<file path="config.mk">
export PLATFORM = asap7
export DESIGN_NAME = neuron_output_stage
export DESIGN_NICKNAME = d
export VERILOG_FILES = /design/src/rtl/nn_fixed_pkg.sv /design/src/rtl/sync_fifo.sv /design/src/rtl/neuron_output_stage.sv
export SDC_FILE = /design/constraint.sdc
export NUM_CORES = 1
export LEC_CHECK = 0
export BUFFER_PORTS_ARGS = -buffer_cell BUFx2_ASAP7_75t_R
export CAP_MARGIN = 20
export CORE_MARGIN = 1.2
export CORE_UTILIZATION = 52
export CORNER = WC
export DETAILED_ROUTE_END_ITERATION = 12
export GPL_TIMING_DRIVEN = 0
export PLACE_DENSITY_LB_ADDON = 0.25
export RECOVER_POWER = 50
export REMOVE_ABC_BUFFERS = 1
export SLEW_MARGIN = 10
export SYNTH_ARGS = -nofsm -noshare
export SYNTH_HDL_FRONTEND = slang
export SYNTH_SLANG_ARGS = --single-unit
</file>
<file path="constraint.sdc">
# times in ps, capacitances in fF
create_clock -name clk -period 530 [get_ports clk]
set_clock_uncertainty 20 [all_clocks]
set_input_delay 79.5 -clock clk [delete_from_list [all_inputs] [get_ports clk]]
set_output_delay 79.5 -clock clk [all_outputs]
set_load 1 [all_outputs]
</file>
<file path="src/rtl/nn_fixed_pkg.sv">
// Shared fixed-point constants, FSM state encoding and the round/saturate helper
// used by the post-accumulation stage of the neuron datapath.
package nn_fixed_pkg;

  localparam int ACC_WIDTH   = 26;
  localparam int FRAC_BITS   = 18;
  localparam int OUT_WIDTH   = 8;
  localparam int PIXEL_WIDTH = OUT_WIDTH;

  typedef enum logic [1:0] {
    ST_CLEAR,
    ST_RUN,
    ST_SETTLE,
    ST_PROCESS
  } state_t;

  typedef struct packed {
    logic signed [63:0] value;
    logic               sat;
  } round_sat_t;

  // Round half-up to an integer, then clamp to a signed out_width-bit range.
  function automatic round_sat_t round_sat(input logic signed [63:0] sum,
                                           input int frac_bits,
                                           input int out_width);
    logic signed [63:0] rounded;
    logic signed [63:0] max_v;
    logic signed [63:0] min_v;
    round_sat_t         res;
    rounded   = (sum + (64'sd1 <<< (frac_bits - 1))) >>> frac_bits;
    max_v     = (64'sd1 <<< (out_width - 1)) - 64'sd1;
    min_v     = -(64'sd1 <<< (out_width - 1));
    res.value = rounded;
    res.sat   = 1'b0;
    if (rounded > max_v) begin
      res.value = max_v;
      res.sat   = 1'b1;
    end else if (rounded < min_v) begin
      res.value = min_v;
      res.sat   = 1'b1;
    end
    return res;
  endfunction

endpackage

</file>
<file path="src/rtl/sync_fifo.sv">
// Synchronous FIFO with level output; a push is accepted only when not full at
// cycle start, so a same-cycle pop never makes room for it.
module sync_fifo #(
  parameter int WIDTH = 8,
  parameter int DEPTH = 4
) (
  input  logic                       clk,
  input  logic                       rst,
  input  logic                       i_push,
  input  logic [WIDTH-1:0]           i_data,
  input  logic                       i_pop,
  output logic [WIDTH-1:0]           o_data,
  output logic                       o_valid,
  output logic                       o_full,
  output logic [$clog2(DEPTH):0]     o_level
);

  localparam int AW = $clog2(DEPTH);
  localparam int LW = AW + 1;

  logic [WIDTH-1:0] r_mem [DEPTH];
  logic [AW-1:0]    r_wr_ptr;
  logic [AW-1:0]    r_rd_ptr;
  logic [LW-1:0]    r_level;
  logic             w_push_ok;
  logic             w_pop_ok;

  assign o_full    = (r_level == LW'(DEPTH));
  assign w_push_ok = i_push && !o_full;
  assign w_pop_ok  = i_pop && (r_level != '0);

  // NOTE: sequential state is written with non-blocking assignments so every flop samples pre-edge values.
  always_ff @(posedge clk) begin
    if (rst) begin
      r_wr_ptr <= '0;
      r_rd_ptr <= '0;
      r_level  <= '0;
    end else begin
      if (w_push_ok) r_wr_ptr <= r_wr_ptr + AW'(1);
      if (w_pop_ok)  r_rd_ptr <= r_rd_ptr + AW'(1);
      r_level <= r_level + LW'(w_push_ok) - LW'(w_pop_ok);
    end
  end

  // NOTE: the storage array is deliberately not reset; the head is masked to zero while empty.
  always_ff @(posedge clk) begin
    if (w_push_ok) r_mem[r_wr_ptr] <= i_data;
  end

  assign o_data  = (r_level == '0) ? '0 : r_mem[r_rd_ptr];
  assign o_valid = (r_level != '0);
  assign o_level = r_level;

endmodule

</file>
<file path="src/rtl/neuron_output_stage.sv">
// Captures the MAC sum after the multiplier drains, adds bias, applies optional
// ReLU, rounds/saturates to a pixel and queues it; also re-arms the MAC.
module neuron_output_stage
  import nn_fixed_pkg::*;
#(
  parameter int ACC_WIDTH    = nn_fixed_pkg::ACC_WIDTH,
  parameter int FRAC_BITS    = nn_fixed_pkg::FRAC_BITS,
  parameter int OUT_WIDTH    = nn_fixed_pkg::OUT_WIDTH,
  parameter int MULT_LATENCY = 2,
  parameter int FIFO_DEPTH   = 4
) (
  input  logic                          clk,
  input  logic                          rst,
  input  logic [ACC_WIDTH-1:0]          acc_in,
  input  logic                          acc_done,
  input  logic [ACC_WIDTH-1:0]          bias_in,
  input  logic                          relu_en,
  output logic                          mac_rst,
  output logic [OUT_WIDTH-1:0]          out_pixel,
  output logic                          out_valid,
  input  logic                          out_ready,
  output logic [$clog2(FIFO_DEPTH):0]   fifo_level,
  output logic                          sat_flag
);

  localparam int CNT_W = $clog2(MULT_LATENCY + 1);

  state_t                    r_state;
  logic [CNT_W-1:0]          r_cnt;
  logic signed [ACC_WIDTH:0] r_sum;
  logic                      r_relu;
  logic                      r_sat_flag;
  logic signed [ACC_WIDTH:0] w_relu_sum;
  round_sat_t                w_res;
  logic [OUT_WIDTH-1:0]      w_pixel;
  logic                      w_full;
  logic                      w_push;
  logic                      w_unused;

  // NOTE: each always_comb output gets a default first so no path can infer a latch.
  always_comb begin
    w_relu_sum = r_sum;
    if (r_relu && r_sum[ACC_WIDTH]) w_relu_sum = '0;
    w_res   = round_sat(64'(w_relu_sum), FRAC_BITS, OUT_WIDTH);
    w_pixel = w_res.value[OUT_WIDTH-1:0];
  end

  // Upper bits of the clamped value are sign copies of the pixel.
  assign w_unused = ^w_res.value[63:OUT_WIDTH];

  assign w_push   = (r_state == ST_PROCESS) && !w_full;
  assign mac_rst  = rst | (r_state == ST_CLEAR);
  assign sat_flag = r_sat_flag;

  always_ff @(posedge clk) begin
    if (rst) begin
      r_state    <= ST_CLEAR;
      r_cnt      <= '0;
      r_sum      <= '0;
      r_relu     <= 1'b0;
      r_sat_flag <= 1'b0;
    end else begin
      case (r_state)
        ST_CLEAR: r_state <= ST_RUN;
        ST_RUN: begin
          if (acc_done) begin
            r_state <= ST_SETTLE;
            r_cnt   <= CNT_W'(MULT_LATENCY);
          end
        end
        ST_SETTLE: begin
          r_cnt <= r_cnt - CNT_W'(1);
          // Last drain cycle: the MAC output now includes the final product.
          if (r_cnt == CNT_W'(1)) begin
            r_sum   <= {acc_in[ACC_WIDTH-1], acc_in} + {bias_in[ACC_WIDTH-1], bias_in};
            r_relu  <= relu_en;
            r_state <= ST_PROCESS;
          end
        end
        ST_PROCESS: begin
          if (w_push) begin
            r_state    <= ST_CLEAR;
            r_sat_flag <= r_sat_flag | w_res.sat;
          end
        end
        default: r_state <= ST_CLEAR;
      endcase
    end
  end

  sync_fifo #(
    .WIDTH (OUT_WIDTH),
    .DEPTH (FIFO_DEPTH)
  ) u_fifo (
    .clk     (clk),
    .rst     (rst),
    .i_push  (w_push),
    .i_data  (w_pixel),
    .i_pop   (out_ready),
    .o_data  (out_pixel),
    .o_valid (out_valid),
    .o_full  (w_full),
    .o_level (fifo_level)
  );

endmodule

</file>
After elaboration in Yosys (flattened, before gate mapping)
Memory sizes are Yosys's and may differ from the RTL's. A register that Yosys moved wholly into a read port is not among the register bits.
Cells that the tools add are included.
{ "word_totals": {"reg_bits": 40, "ram_bits": 32, "in_bits": 57, "out_inout_bits": 14, "word_cells": 54, "mem_count": 1} }
{ "memory_table": {"columns": ["memory", "words", "word_bits", "read_ports", "rd_ports_with_merged_regs", "wr", "line", "text"], "rows": [
  ["u_fifo.r_mem", 4, 8, 1, 1, 1, "sync_fifo.sv:21", "logic [WIDTH-1:0] r_mem [DEPTH];"]
]} }
{ "op_classes": {"n_addsub": 7, "n_lt_le_gt_ge": 2, "eq_ne": 8, "n_mux": 13, "n_bitwise": 2, "reduce_logical": 13} }
{ "op_table": {"columns": ["cell", "count"], "rows": [
  ["adder 27 x 19 -> 28 bit, second input constant", 1],
  ["adder 26 x 26 -> 27 bit", 1],
  ["two-way mux 27 bit", 1],
  ["two-way mux 9 bit", 2],
  ["> comparator 10 x 8 -> 1 bit, second input constant", 1],
  ["less-than comparator 10 x 8 -> 1 bit, second input constant", 1],
  ["two-way mux 2 bit", 5],
  ["two-way mux 8 bit", 1],
  ["case mux 2 bit (4 select lines)", 1],
  ["AND reduction 2 bit", 3],
  ["adder 2 x 1 -> 2 bit, second input constant", 2],
  ["equality test 2 x 1 -> 1 bit, second input constant", 2],
  ["equality test 2 bit, second input constant", 2],
  ["logical AND 1 bit", 4],
  ["inequality test 2 bit, second input constant", 2],
  ["case mux 2 bit (2 select lines)", 1],
  ["adder 3 x 1 -> 3 bit", 1],
  ["equality test 3 bit, second input constant", 1],
  ["logical NOT 3 bit", 1],
  ["AND reduction 3 bit", 1],
  ["nonzero test 3 bit", 1],
  ["subtractor 3 x 1 -> 3 bit", 1],
  ["logical NOT 2 bit", 1],
  ["two-way mux 1 bit", 2],
  ["5 further kinds", 6]
]} }

Longest topological paths before layout
Gate-level depths: netlist (run 1).
{ "logic_depth": {"word_depth": 7, "depth_mapped": 11, "depth_no_buf": 10} }

By module
From an unflattened synthesis (run 1), not the netlist that was laid out.
{ "unflattened": {"cells_unflattened": 527, "area_unflattened_um2": 64.604} }
{ "modules_own_cells": {"columns": ["module", "instances", "cells_per_inst", "area_each_um2", "seq_area_each_um2"], "rows": [
  ["neuron_output_stage", 1, 297, 34.875, 4.666],
  ["sync_fifo", 1, 230, 29.729, 11.956]
]} }

Least setup slack after synthesis (run 1)
Ideal clock, no wire load.
{ "synth_timing": {"path_kind": "input to register", "from": "input port bias_in[4]", "to": "register r_sum[25]", "setup_ps": 27.6, "arrival_time_ps": 529.0, "required_time_ps": 482.4, "path_slack_ps": -46.6, "stages": 11, "path_buffers": 1, "path_cell_list": "XOR2x2 -> OA211x2 -> AO21x1 -> AO221x1 -> AO21x1 -> AO21x1 -> AO21x1 -> FAx1 -> NAND2x1 -> OA211x2 -> BUFx2"} }
{ "synth_via": {"elab_chain_cells": 1} }
{ "synth_rtl": {"columns": ["item", "line", "text"], "rows": [
  ["start: declaration", "neuron_output_stage.sv:16", "input logic [ACC_WIDTH-1:0] bias_in,"],
  ["adder 26 x 26 -> 27 bit", "neuron_output_stage.sv:75", "r_sum <= {acc_in[ACC_WIDTH-1], acc_in} + {bias_in[ACC_WIDTH-1], bias_in};"],
  ["end signal: assignment", "neuron_output_stage.sv:75", null],
  ["end: declaration", "neuron_output_stage.sv:30", "logic signed [ACC_WIDTH:0] r_sum;"]
]} }
No other way between the ends.
A chain may end at the register's enable or synchronous reset.

Final worst setup path (run 1)
{ "layout_timing": {"from": "register r_sum[17]", "to": "memory u_fifo.r_mem[3][3]"} }
{ "layout_via": {"elab_chain_cells": 5, "elab_cells_between_ends": 6, "cone_classes": "add/sub: 1; order compare: 2; mux: 3"} }
{ "layout_rtl": {"columns": ["item", "line", "text"], "rows": [
  ["two-way mux 27 bit (*)", "neuron_output_stage.sv:43", "if (r_relu && r_sum[ACC_WIDTH]) w_relu_sum = '0;"],
  ["adder 27 x 19 -> 28 bit (*)", "nn_fixed_pkg.sv:30", "rounded = (sum + (64'sd1 <<< (frac_bits - 1))) >>> frac_bits;"],
  ["less-than comparator 10 x 8 -> 1 bit", "nn_fixed_pkg.sv:38", "end else if (rounded < min_v) begin"],
  ["two-way mux 9 bit", "nn_fixed_pkg.sv:38", null],
  ["two-way mux 9 bit (*)", "nn_fixed_pkg.sv:35", "if (rounded > max_v) begin"],
  ["end: declaration", "sync_fifo.sv:21", null]
]} }
Mark *: on every way between the ends. The rest lies on a longest branch, timed or not.

==> impl_metrics.csv, run 1 <==
group,metric,value,unit
worst_setup_path,crit_type,"reg2reg",
worst_setup_path,crit_chain,"OR3x1 > OR5x2 > OR3x2 > AO32x1 > AO32x2 > NOR2x1 > AO21x2",
yosys,synth-seq-cells,57,
power_and_ir_drop,switchingPower,0.0001092,W
timing,final.period_utilization,0.9765,
clock_network,cts_root_buffer,"BUFx4",
power_and_ir_drop,cellLeakagePower,914.2,nW
power_and_ir_drop,p_clk_frac,0.273,
power_and_ir_drop,swShare,0.2757,
worst_setup_path,cp_num_buf_inv,0,
finish,drive_above_1_share,0.4975,
worst_setup_path,crit_arrival,567,ps
placed_design,dp_cells,639,
yosys,synth_cell_types,37,
die,fp-row-count,39,
drt,wl_m3,604,um
yosys,syn_area_per_cell,0.1216,um2
clock_network,clk_pin_slew,30,ps
worst_setup_path,critPathMaxFanout,5,
worst_setup_path,worstPathRequired,580,ps
yosys,yosys.area_share.xor_xnor,0.09552,
yosys,synth-seq-area-share,0.2675,
clock_network,cts_max_path_buffers,2,
drt,routed_wl,1.154,mm
yosys,mappedNetlistArea,62.13,um2
placed_design,place_area,68.04,um2
flow_run,maxCapViolations,0,
finish,syn_to_final_growth,15.26,%
min_path,hp-class,"in2reg",
global_route,overflow,0,
global_route,track_usage,0.07955,
finish,fin_area,71.60,um2
global_route,grt_max_degree,20,
yosys,synthCells,511,
finish,n_fill_cell,640,
die,die_area,177.7,um2
power_and_ir_drop,ir_worst_vdd,2.958,mV
yosys,synth_compound_area_frac,0.2760,
finish,nNetsFinal,643,
placed_design,finalWeightedCongestion,0.5759,
placed_design,hpwl,910,um
timing,maxSlewViolCount,0,
timing,rsz0062_at_grt,"no",
drt,via_per_inst,6.982,
outcome,status,"finished, final reports clean",
die,fp.coreArea,114.3,um2
timing,finalCriticalPeriod,517.5,ps
finish,fin_cells,667,
timing,finalSetupViolCount,0,
worst_setup_path,crit_cells,7,
placed_design,io_buffers,70,
clock_network,clk_latency,89,ps
drt,dr.pass1.iters,4,
clock_network,cts_inserted_buffers,9,
drt,remaining_drc_errors,0,
yosys,synth_comb_area_leader,"compound AO/OA/AOI/OAI gates",
die,die_h,13.33,um
global_route,grt_pass1_vias,4444,
global_route,grt_pass1_wl,1.899,mm
finish,antenna_cells,0,
finish,layout_common_cells,"81 x BUFx2, 57 x AND2x2, 57 x AO21x1",
worst_setup_path,endpoint_kind,"register",
worst_setup_path,critPathSlowestCell,"OR5x2",
die,start_util,0.5436,
power_and_ir_drop,seq_power_share,0.350,
yosys,synth-simple-area-share,0.2605,
worst_setup_path,reg2regPathDepth,7,
yosys,dominantRegCellSynth,"DFFHQNx1",
power_and_ir_drop,internal_power,0.0002858,W
finish,final_common_cell,"BUFx2",
yosys,synth_adder_area_share,0.04459,
drt,wl_m4,80,um
clock_network,cts-htree-levels,3,
drt,drt_iter0_markers,85,
yosys,synthArstFlopShare,0,
worst_setup_path,path_delay_family,"simple AND/OR/NAND/NOR gates",
drt,postRouteAntennaNets,0,
yosys,yosys_warnings,1,
die,io_pins,71,
power_and_ir_drop,p_per_area,5529,nW/um2
clock_network,cts_tree,"built",
timing,finalHoldViolCount,0,
worst_setup_path,critPathLaunchType,"register",
drt,routedWlPerCell,1.730,um
worst_setup_path,max_stage_delay,100,ps
clock_network,cts.sinks,57,
timing,hold_slack,24.06,ps
timing,tightest_slew,191.8,ps
die,die_w,13.33,um
drt,wl_m2,416,um
min_path,holdPathStages,3,
timing,fmax,1932,MHz
power_and_ir_drop,combPwrFrac,0.377,
drt,via_count,4657,
timing,max-slew-margin-rel,0.4008,
-- Yosys cell counts (2+ instances only) --
library cell / n / share of area
AND2x2: 57 / 0.080
AND3x1: 23 / 0.032
AND4x1: 12 / 0.020
AND5x1: 2 / 0.0038
AO21x1: 58 / 0.082
AO21x2: 2 / 0.0033
AO221x1: 9 / 0.021
AO22x1: 3 / 0.0063
AO31x2: 3 / 0.011
AO32x1: 3 / 0.0056
AOI211x1: 3 / 0.0084
AOI21x1: 9 / 0.017
BUFx2: 19 / 0.022
BUFx6f: 2 / 0.0047
DFFHQNx1: 57 / 0.27
FAx1: 2 / 0.0066
INVx1: 41 / 0.029
MAJx2: 18 / 0.038
NAND2x1: 30 / 0.042
NOR2x1: 24 / 0.034
OA211x2: 27 / 0.051
OA21x2: 26 / 0.043
OA31x2: 2 / 0.0070
OAI21x1: 6 / 0.011
OR2x2: 12 / 0.017
OR3x1: 13 / 0.018
OR4x1: 3 / 0.0049
XNOR2x2: 10 / 0.026
XOR2x2: 27 / 0.070
-- layer usage --
layer	track usage	share of wire	vias up
M5	0.03605	0.045	0
M6	0	0	0
M7	0	0	-
M1	-	-	1938
M2	0.1489	0.36	2473
M4	0.02329	0.069	47
M3	0.1767	0.52	199
-- flip-flops by register name, indices dropped and copies added, names as in the netlist, named ones only --
| name | flops |
|---|---|
| r_relu | 1 |
| r_cnt | 2 |
| u_fifo.r_rd_ptr | 2 |
| sat_flag | 1 |
| u_fifo.r_mem | 32 |
| u_fifo.o_level | 3 |
| u_fifo.r_wr_ptr | 2 |
| r_state | 2 |
| r_sum | 10 |
-- worst paths after layout --
kind	startpoint	end	slack [ps]
worst max-delay path	r_sum[17]	u_fifo.r_mem[3][3]	12
worst min register to register	u_fifo.r_mem[2][1]	u_fifo.r_mem[2][1]	78
worst max register to register	r_sum[17]	u_fifo.r_mem[3][3]	12
worst min-delay path	rst	r_state[1]	24
-- layout make-up --
| cell class | count | area (um2) | share of cell area |
|---|---|---|---|
| Sequential cell | 57 | 16.65 | 0.2325 |
| Tap cell | 78 | 2.274 | 0.03177 |
| Clock buffer | 15 | 2.391 | 0.03339 |
| Multi-Input combinational cell | 392 | 42.12 | 0.5883 |
| Inverter | 41 | 1.793 | 0.02505 |
| Clock inverter | 1 | 0.07290 | 0.001018 |
| Timing Repair Buffer | 83 | 6.299 | 0.08797 |
-- power by group through the flow --
stage | Sequential [W] | Combinational (W) | Clock [W]
CTS | 0.000139 | 0.000147 | 0.000109
finish | 0.000139 | 0.000149 | 0.000108
detailed placement | 0.000144 | 0.000145 | 0
floorplan | 0.000143 | 0.000112 | 0
global route | 0.000140 | 0.000157 | 0.000113
global placement | 0.000144 | 0.000142 | 0
-- worst register-to-register path: cells and delay by family (launching register included) --
family	cells	stage delay [ps]
DFF	1	84
AOI/OAI and AO/OA	3	147
and+or+nand+nor	4	248
-- kinds of logic (layout without fill, tap and decap cells) --
logic type	Yosys count	after routing
simple gates	180	180
compound gates	155	155
buf+inv	62	140
flops	57	57
xor+xnor	37	37
fa+ha+maj	20	20
-- stage by stage --
| step | setup slack (ps) | utilization | setup TNS (ps) | total power [W] |
|---|---|---|---|---|
| floorplan | -25.09 | - | -37.20 | 0.0002551 |
| global placement | -87.24 | 0.5934 | -280.2 | 0.0002862 |
| detailed placement | -94.68 | 0.5954 | -343.5 | 0.0002886 |
| CTS | 0.5982 | 0.6219 | 0 | 0.0003948 |
| global route | 4.488 | 0.6265 | 0 | 0.0004099 |
| finish | 12.48 | 0.6265 | 0 | 0.0003959 |
-- repair_timing --
| item | CTS | global route |
|---|---|---|
| hold buffers | 0 | 1 |
| setup endpoints to repair | 22 | 12 |
| gates resized for setup | 1 | 3 |
| gates cloned | 0 | 0 |
| hold endpoints to repair | 0 | 1 |
| setup buffers | 7 | 4 |
| pin swaps | 1 | 5 |
Power figures use the tool's default switching activity.
==> run 2: changes to the inputs <==
--- a/config.mk
+++ b/config.mk
@@ -7,7 +7,7 @@
 export LEC_CHECK = 0
 export BUFFER_PORTS_ARGS = -buffer_cell BUFx2_ASAP7_75t_R
 export CAP_MARGIN = 20
-export CORE_MARGIN = 1.2
+export CORE_MARGIN = 0.75
 export CORE_UTILIZATION = 52
 export CORNER = WC
 export DETAILED_ROUTE_END_ITERATION = 12
==> run 2 against run 1 <==
Against the previous run:
- worst hold slack got worse by 21 ps
- clock power down 33%
- wire length decreased by 6.4%
- design area down 1.3%
- critical endpoint is now r_sum[25]
- highest routed layer unchanged
==> impl_metrics.csv, run 2 (synthesized netlist as in run 1, its figures left out) <==
group,metric,value,unit
clock_network,clk_latency,88,ps
worst_setup_path,r2r_slack,14,ps
worst_setup_path,worstPathRequired,575,ps
finish,largest_reg_flops,32,
min_path,hp-class,"in2reg",
die,die_w,12.43,um
timing,finalCriticalPeriod,518.9,ps
finish,seqCellArea,16.65,um2
drt,dr.pass1.iters,3,
worst_setup_path,crit_arrival,564,ps
timing,finalSetupViolCount,0,
clock_network,hold_buffers,0,
die,die_area,154.5,um2
finish,syn_to_final_growth,13.73,%
clock_network,cts-htree-levels,3,
worst_setup_path,critPathMaxFanout,3,
drt,via_count,4571,
global_route,grt_pass1_vias,4471,
min_path,min-delay-start,"rst",
outcome,status,"finished, final reports clean",
timing,tightest_slew,191.4,ps
die,die_h,12.43,um
finish,post-route-util,0.5998,
drt,drt_iter0_markers,62,
power_and_ir_drop,ir_worst_vdd,2.803,mV
worst_setup_path,critPathLaunchType,"input pin",
flow_run,maxCapViolations,0,
die,start_util,0.5274,
worst_setup_path,reg2regPathDepth,7,
finish,n_fill_cell,644,
die,fp.coreArea,117.8,um2
drt,routed_wl,1.080,mm
worst_setup_path,reg2reg_from,"r_sum[18]",
timing,rsz0062_at_grt,"no",
finish,final_common_cell,"BUFx2",
timing,final.period_utilization,0.9790,
worst_setup_path,crit_type,"in2reg",
finish,nNetsFinal,643,
worst_setup_path,r2r_end,"u_fifo.r_mem[3][3]",
clock_network,cts_max_path_buffers,2,
finish,layout_common_cells,"83 x BUFx2, 57 x AND2x2, 57 x AO21x1",
power_and_ir_drop,p_per_area,5067,nW/um2
min_path,holdPathEnd,"r_state[1]",
timing,fmax,1927,MHz
min_path,holdPathStages,2,
finish,multi_input_area,42.12,um2
finish,drive_above_1_share,0.4966,
drt,via_per_inst,6.843,
global_route,track_usage,0.08886,
global_route,overflow,0,
drt,remaining_drc_errors,0,
global_route,grt_pass1_wl,1.838,mm
clock_network,clk_pin_slew,30,ps
timing,maxSlewViolCount,0,
clock_network,cts_root_buffer,"BUFx4",
clock_network,cts_tree,"built",
worst_setup_path,endpoint_kind,"register",
global_route,grt_max_degree,21,
die,fp-row-count,40,
power_and_ir_drop,swShare,0.2958,
clock_network,cts.sinks,57,
power_and_ir_drop,cellLeakagePower,889.6,nW
placed_design,hpwl,858.3,um
timing,max-slew-margin-rel,0.4019,
power_and_ir_drop,combPwrFrac,0.412,
finish,antenna_cells,0,
finish,top_register,"u_fifo.r_mem",
placed_design,io_buffers,70,
drt,postRouteAntennaNets,0,
power_and_ir_drop,p_clk_frac,0.201,
power_and_ir_drop,seq_power_share,0.387,
clock_network,cts_inserted_buffers,9,
die,io_pins,71,
timing,setup_tns,0,ps
drt,routedWlPerCell,1.617,um
power_and_ir_drop,internal_power,0.0002512,W
placed_design,finalWeightedCongestion,0.6039,
power_and_ir_drop,switchingPower,0.0001059,W
timing,finalHoldViolCount,0,
==> run 2: changes by cell type in the layout (fill, tap and decap cells not counted) <==
cell,delta
BUFx10,-2
BUFx2,+2
BUFx24,-2
BUFx12,+1
BUFx3,+1
BUFx5,-1
BUFx6f,-1
INVx3,+1
==> run 2: cell type report <==
| class | count | area share |
|---|---|---|
| tap | 80 | 0.03302 |
| clock inverter | 2 | 0.002064 |
| multi-input combinational | 392 | 0.5962 |
| clock buffer | 13 | 0.01960 |
| sequential | 57 | 0.2357 |
| inverter | 41 | 0.02538 |
| timing repair buffer | 83 | 0.08811 |
==> run 2: how the worst max path moves through the flow <==
stage                                  from                end  slack (ps)  cells after the start
after floorplan                  bias_in[4]          r_sum[25]         -25                     10
after global placement           bias_in[4]          r_sum[25]         -88                     11
after detailed placement         bias_in[4]          r_sum[25]         -93                     11
after CTS                 u_fifo.o_level[1]  u_fifo.o_level[2]           3                      9
after global routing             bias_in[4]          r_sum[25]           2                     11
final                            bias_in[4]          r_sum[25]          11                     11
==> run 2: critical path, cell delays in order <==
cell and delay [ps]:
BUFx2 30, XOR2x2 43, OA211x2 56, AO21x1 37, AO221x1 52, AO21x2 46, AO21x1 34, AO21x1 39
FAx1 77, NAND2x1 25, OA211x2 45
==> run 2: repair_timing <==
| action | 4_1_cts | 5_1_grt |
|---|---|---|
| pin swaps | 1 | 5 |
| gates resized for setup | 1 | 3 |
| hold endpoints to repair | 0 | 0 |
| setup buffers | 7 | 5 |
| setup endpoints to repair | 16 | 12 |
==> run 2: per-stage QoR <==
step	cell area [um2]	instances	power (W)	setup WS, ps	hold WS [ps]
6_report	70.65	668	0.0003580	11.11	2.579
5_1_grt	70.65	668	0.0003712	1.713	0.5334
4_1_cts	70.20	663	0.0003578	2.665	2.153
3_5_place_dp	68.13	641	0.0002881	-92.81	76.57
3_3_place_gp	67.88	640	0.0002859	-88.03	76.35
2_1_floorplan	60.45	490	0.0002551	-25.09	50.82
==> run 2: layer usage <==
| metal | vias up | part of all wire | wire length [um] | track usage |
|---|---|---|---|---|
| M4 | 44 | 0.056 | 60 | 0.01764 |
| M2 | 2395 | 0.39 | 422 | 0.1874 |
| M6 | 0 | 0 | 0 | 0 |
| M1 | 1937 | - | - | - |
| M7 | - | 0 | 0 | 0 |
| M5 | 0 | 0.031 | 33 | 0.02997 |
| M3 | 195 | 0.52 | 565 | 0.1948 |
==> run 2: power groups by stage <==
stage / clock network, W / logic, W / registers (W)
after CTS: 0.0000726 / 0.000147 / 0.000139
after detailed placement: 0 / 0.000145 / 0.000143
after floorplan: 0 / 0.000112 / 0.000143
after global routing: 0.0000764 / 0.000155 / 0.000140
after global placement: 0 / 0.000141 / 0.000144
final: 0.0000720 / 0.000147 / 0.000139
==> run 3: changes to the inputs <==
--- a/config.mk
+++ b/config.mk
@@ -5,12 +5,12 @@
 export SDC_FILE = /design/constraint.sdc
 export NUM_CORES = 1
 export LEC_CHECK = 0
-export BUFFER_PORTS_ARGS = -buffer_cell BUFx2_ASAP7_75t_R
 export CAP_MARGIN = 20
 export CORE_MARGIN = 0.75
 export CORE_UTILIZATION = 52
 export CORNER = WC
 export DETAILED_ROUTE_END_ITERATION = 12
+export DONT_BUFFER_PORTS = 1
 export GPL_TIMING_DRIVEN = 0
 export PLACE_DENSITY_LB_ADDON = 0.25
 export RECOVER_POWER = 50
==> run 3 against run 2 <==
Against the previous run:
- first-iteration DRC count increased by 13%
- highest routed layer unchanged
- sequential share of layout area increased by 1.7 points
- via count decreased by 5.0%
- global-route usage increased by 0.15 points
- sequential power about the same
==> impl_metrics.csv, run 3 (synthesized netlist as in run 1, its figures left out) <==
group,metric,value,unit
outcome,status,"finished, final reports clean",
clock_network,clk_latency,88,ps
drt,via_count,4342,
clock_network,clk_pin_slew,31,ps
clock_network,cts_root_buffer,"BUFx4",
timing,finalSetupViolCount,0,
finish,nNetsFinal,572,
finish,fin_cells,598,
worst_setup_path,r2r_slack,14,ps
timing,finalCriticalPeriod,516.1,ps
worst_setup_path,worstPathRequired,578,ps
worst_setup_path,crit_arrival,564,ps
die,io_pins,71,
drt,routedWlPerCell,1.891,um
die,die_w,12.43,um
finish,drive_above_1_share,0.4286,
power_and_ir_drop,power,0.0003552,W
drt,drt_iter0_markers,70,
timing,hold_slack,5.477,ps
finish,post-route-util,0.5598,
clock_network,cts.sinks,57,
placed_design,io_buffers,0,
timing,fmax,1938,MHz
worst_setup_path,reg2regPathDepth,7,
worst_setup_path,crit_path_end,"u_fifo.r_mem[3][3]",
clock_network,cts_inserted_buffers,9,
timing,setup_tns,0,ps
finish,syn_to_final_growth,6.149,%
power_and_ir_drop,p_per_area,5386,nW/um2
worst_setup_path,critPathMaxFanout,6,
finish,antenna_cells,0,
worst_setup_path,critPathLaunchType,"register",
global_route,grt_pass1_wl,1.820,mm
global_route,grt_pass1_vias,4207,
flow_run,maxCapViolations,0,
clock_network,cts_tree,"built",
drt,postRouteAntennaNets,0,
placed_design,finalWeightedCongestion,0.5646,
power_and_ir_drop,cellLeakagePower,825.1,nW
timing,final.period_utilization,0.9738,
finish,final_common_cell,"AO21x1",
drt,via_per_inst,7.261,
worst_setup_path,r2r_end,"u_fifo.r_mem[3][3]",
die,die_h,12.43,um
worst_setup_path,reg2reg_from,"r_sum[26]",
die,start_util,0.5274,
clock_network,cts_max_path_buffers,2,
worst_setup_path,crit_type,"reg2reg",
power_and_ir_drop,ir_worst_vdd,3.225,mV
drt,routed_wl,1.131,mm
timing,maxSlewViolCount,0,
die,fp-row-count,40,
finish,largest_reg_flops,32,
clock_network,cts-htree-levels,3,
global_route,overflow,0,
global_route,grt_max_degree,21,
timing,max-slew-margin-rel,0.3923,
worst_setup_path,endpoint_kind,"register",
finish,top_register,"u_fifo.r_mem",
finish,layout_common_cells,"58 x AO21x1, 57 x AND2x2, 56 x DFFHQNx1",
worst_setup_path,cp-startpoint,"r_sum[26]",
global_route,track_usage,0.09039,
die,fp.coreArea,117.8,um2
drt,remaining_drc_errors,0,
die,die_area,154.5,um2
timing,tightest_slew,194.5,ps
placed_design,hpwl,856.9,um
drt,dr.pass1.iters,3,
placed_design,dp_cells,571,
min_path,hp-class,"in2reg",
timing,finalHoldViolCount,0,
[run 3: cell type report]
type	count	area [um2]
multi-input cells	393	42.15
fillers	637	51.86
flip-flops and latches	57	16.64
well taps	80	2.333
repair buffers	11	1.035
clock buffers	16	1.954
inverters	41	1.837
[run 3: critical path, cell delays in order, from the launching register on]
cell and delay (ps):
DFFHQNx1 92, NOR2x1 42, OR5x2 102, OR3x2 71, AO32x1 47, AO32x2 69, NOR2x1 21, AO21x2 31
[run 3: routing by layer]
layer  vias to the layer above  wire length (um)  global-route usage
M2                        2327               411              0.1725
M6                           0                 0                   0
M4                          44                81             0.02474
M3                         173               600              0.2095
M5                           0                37             0.02861
M1                        1798                 -                   -
M7                           -                 0                   0
[run 3: metrics by stage]
stage / worst slack [ps] / cell area [um2]
global route: -0.3458 / 65.95
global placement: -53.93 / 62.78
floorplan: -25.09 / 60.45
CTS: 4.113 / 65.67
finish: 13.91 / 65.95
detailed placement: -53.53 / 63.03
[run 3: report_power, final]
part	internal [W]	switching (W)	leakage, nW
sequential	0.000126	0.0000132	155
combinational	0.0000753	0.0000517	636
clock	0.0000517	0.0000361	34.2
total	0.000253	0.000101	825
[run 3: worst min-delay path by stage]
stage,depth (start not counted),slack (ps),startpoint,to
floorplan,1,51,rst,r_state[1]
global placement,1,53,rst,r_state[1]
detailed placement,1,53,rst,r_state[1]
CTS,3,3,out_ready,register
global route,3,1,out_ready,register
finish,3,5,out_ready,u_fifo.r_rd_ptr[0]
[run 3: repair_timing]
item,CTS,global route
cloned,0,1
hold buffers,3,0
setup endpoints to repair,15,3
endpoints found under the hold margin,5,0
pin swaps,2,2
setup buffers,6,1
gates resized for setup,2,3
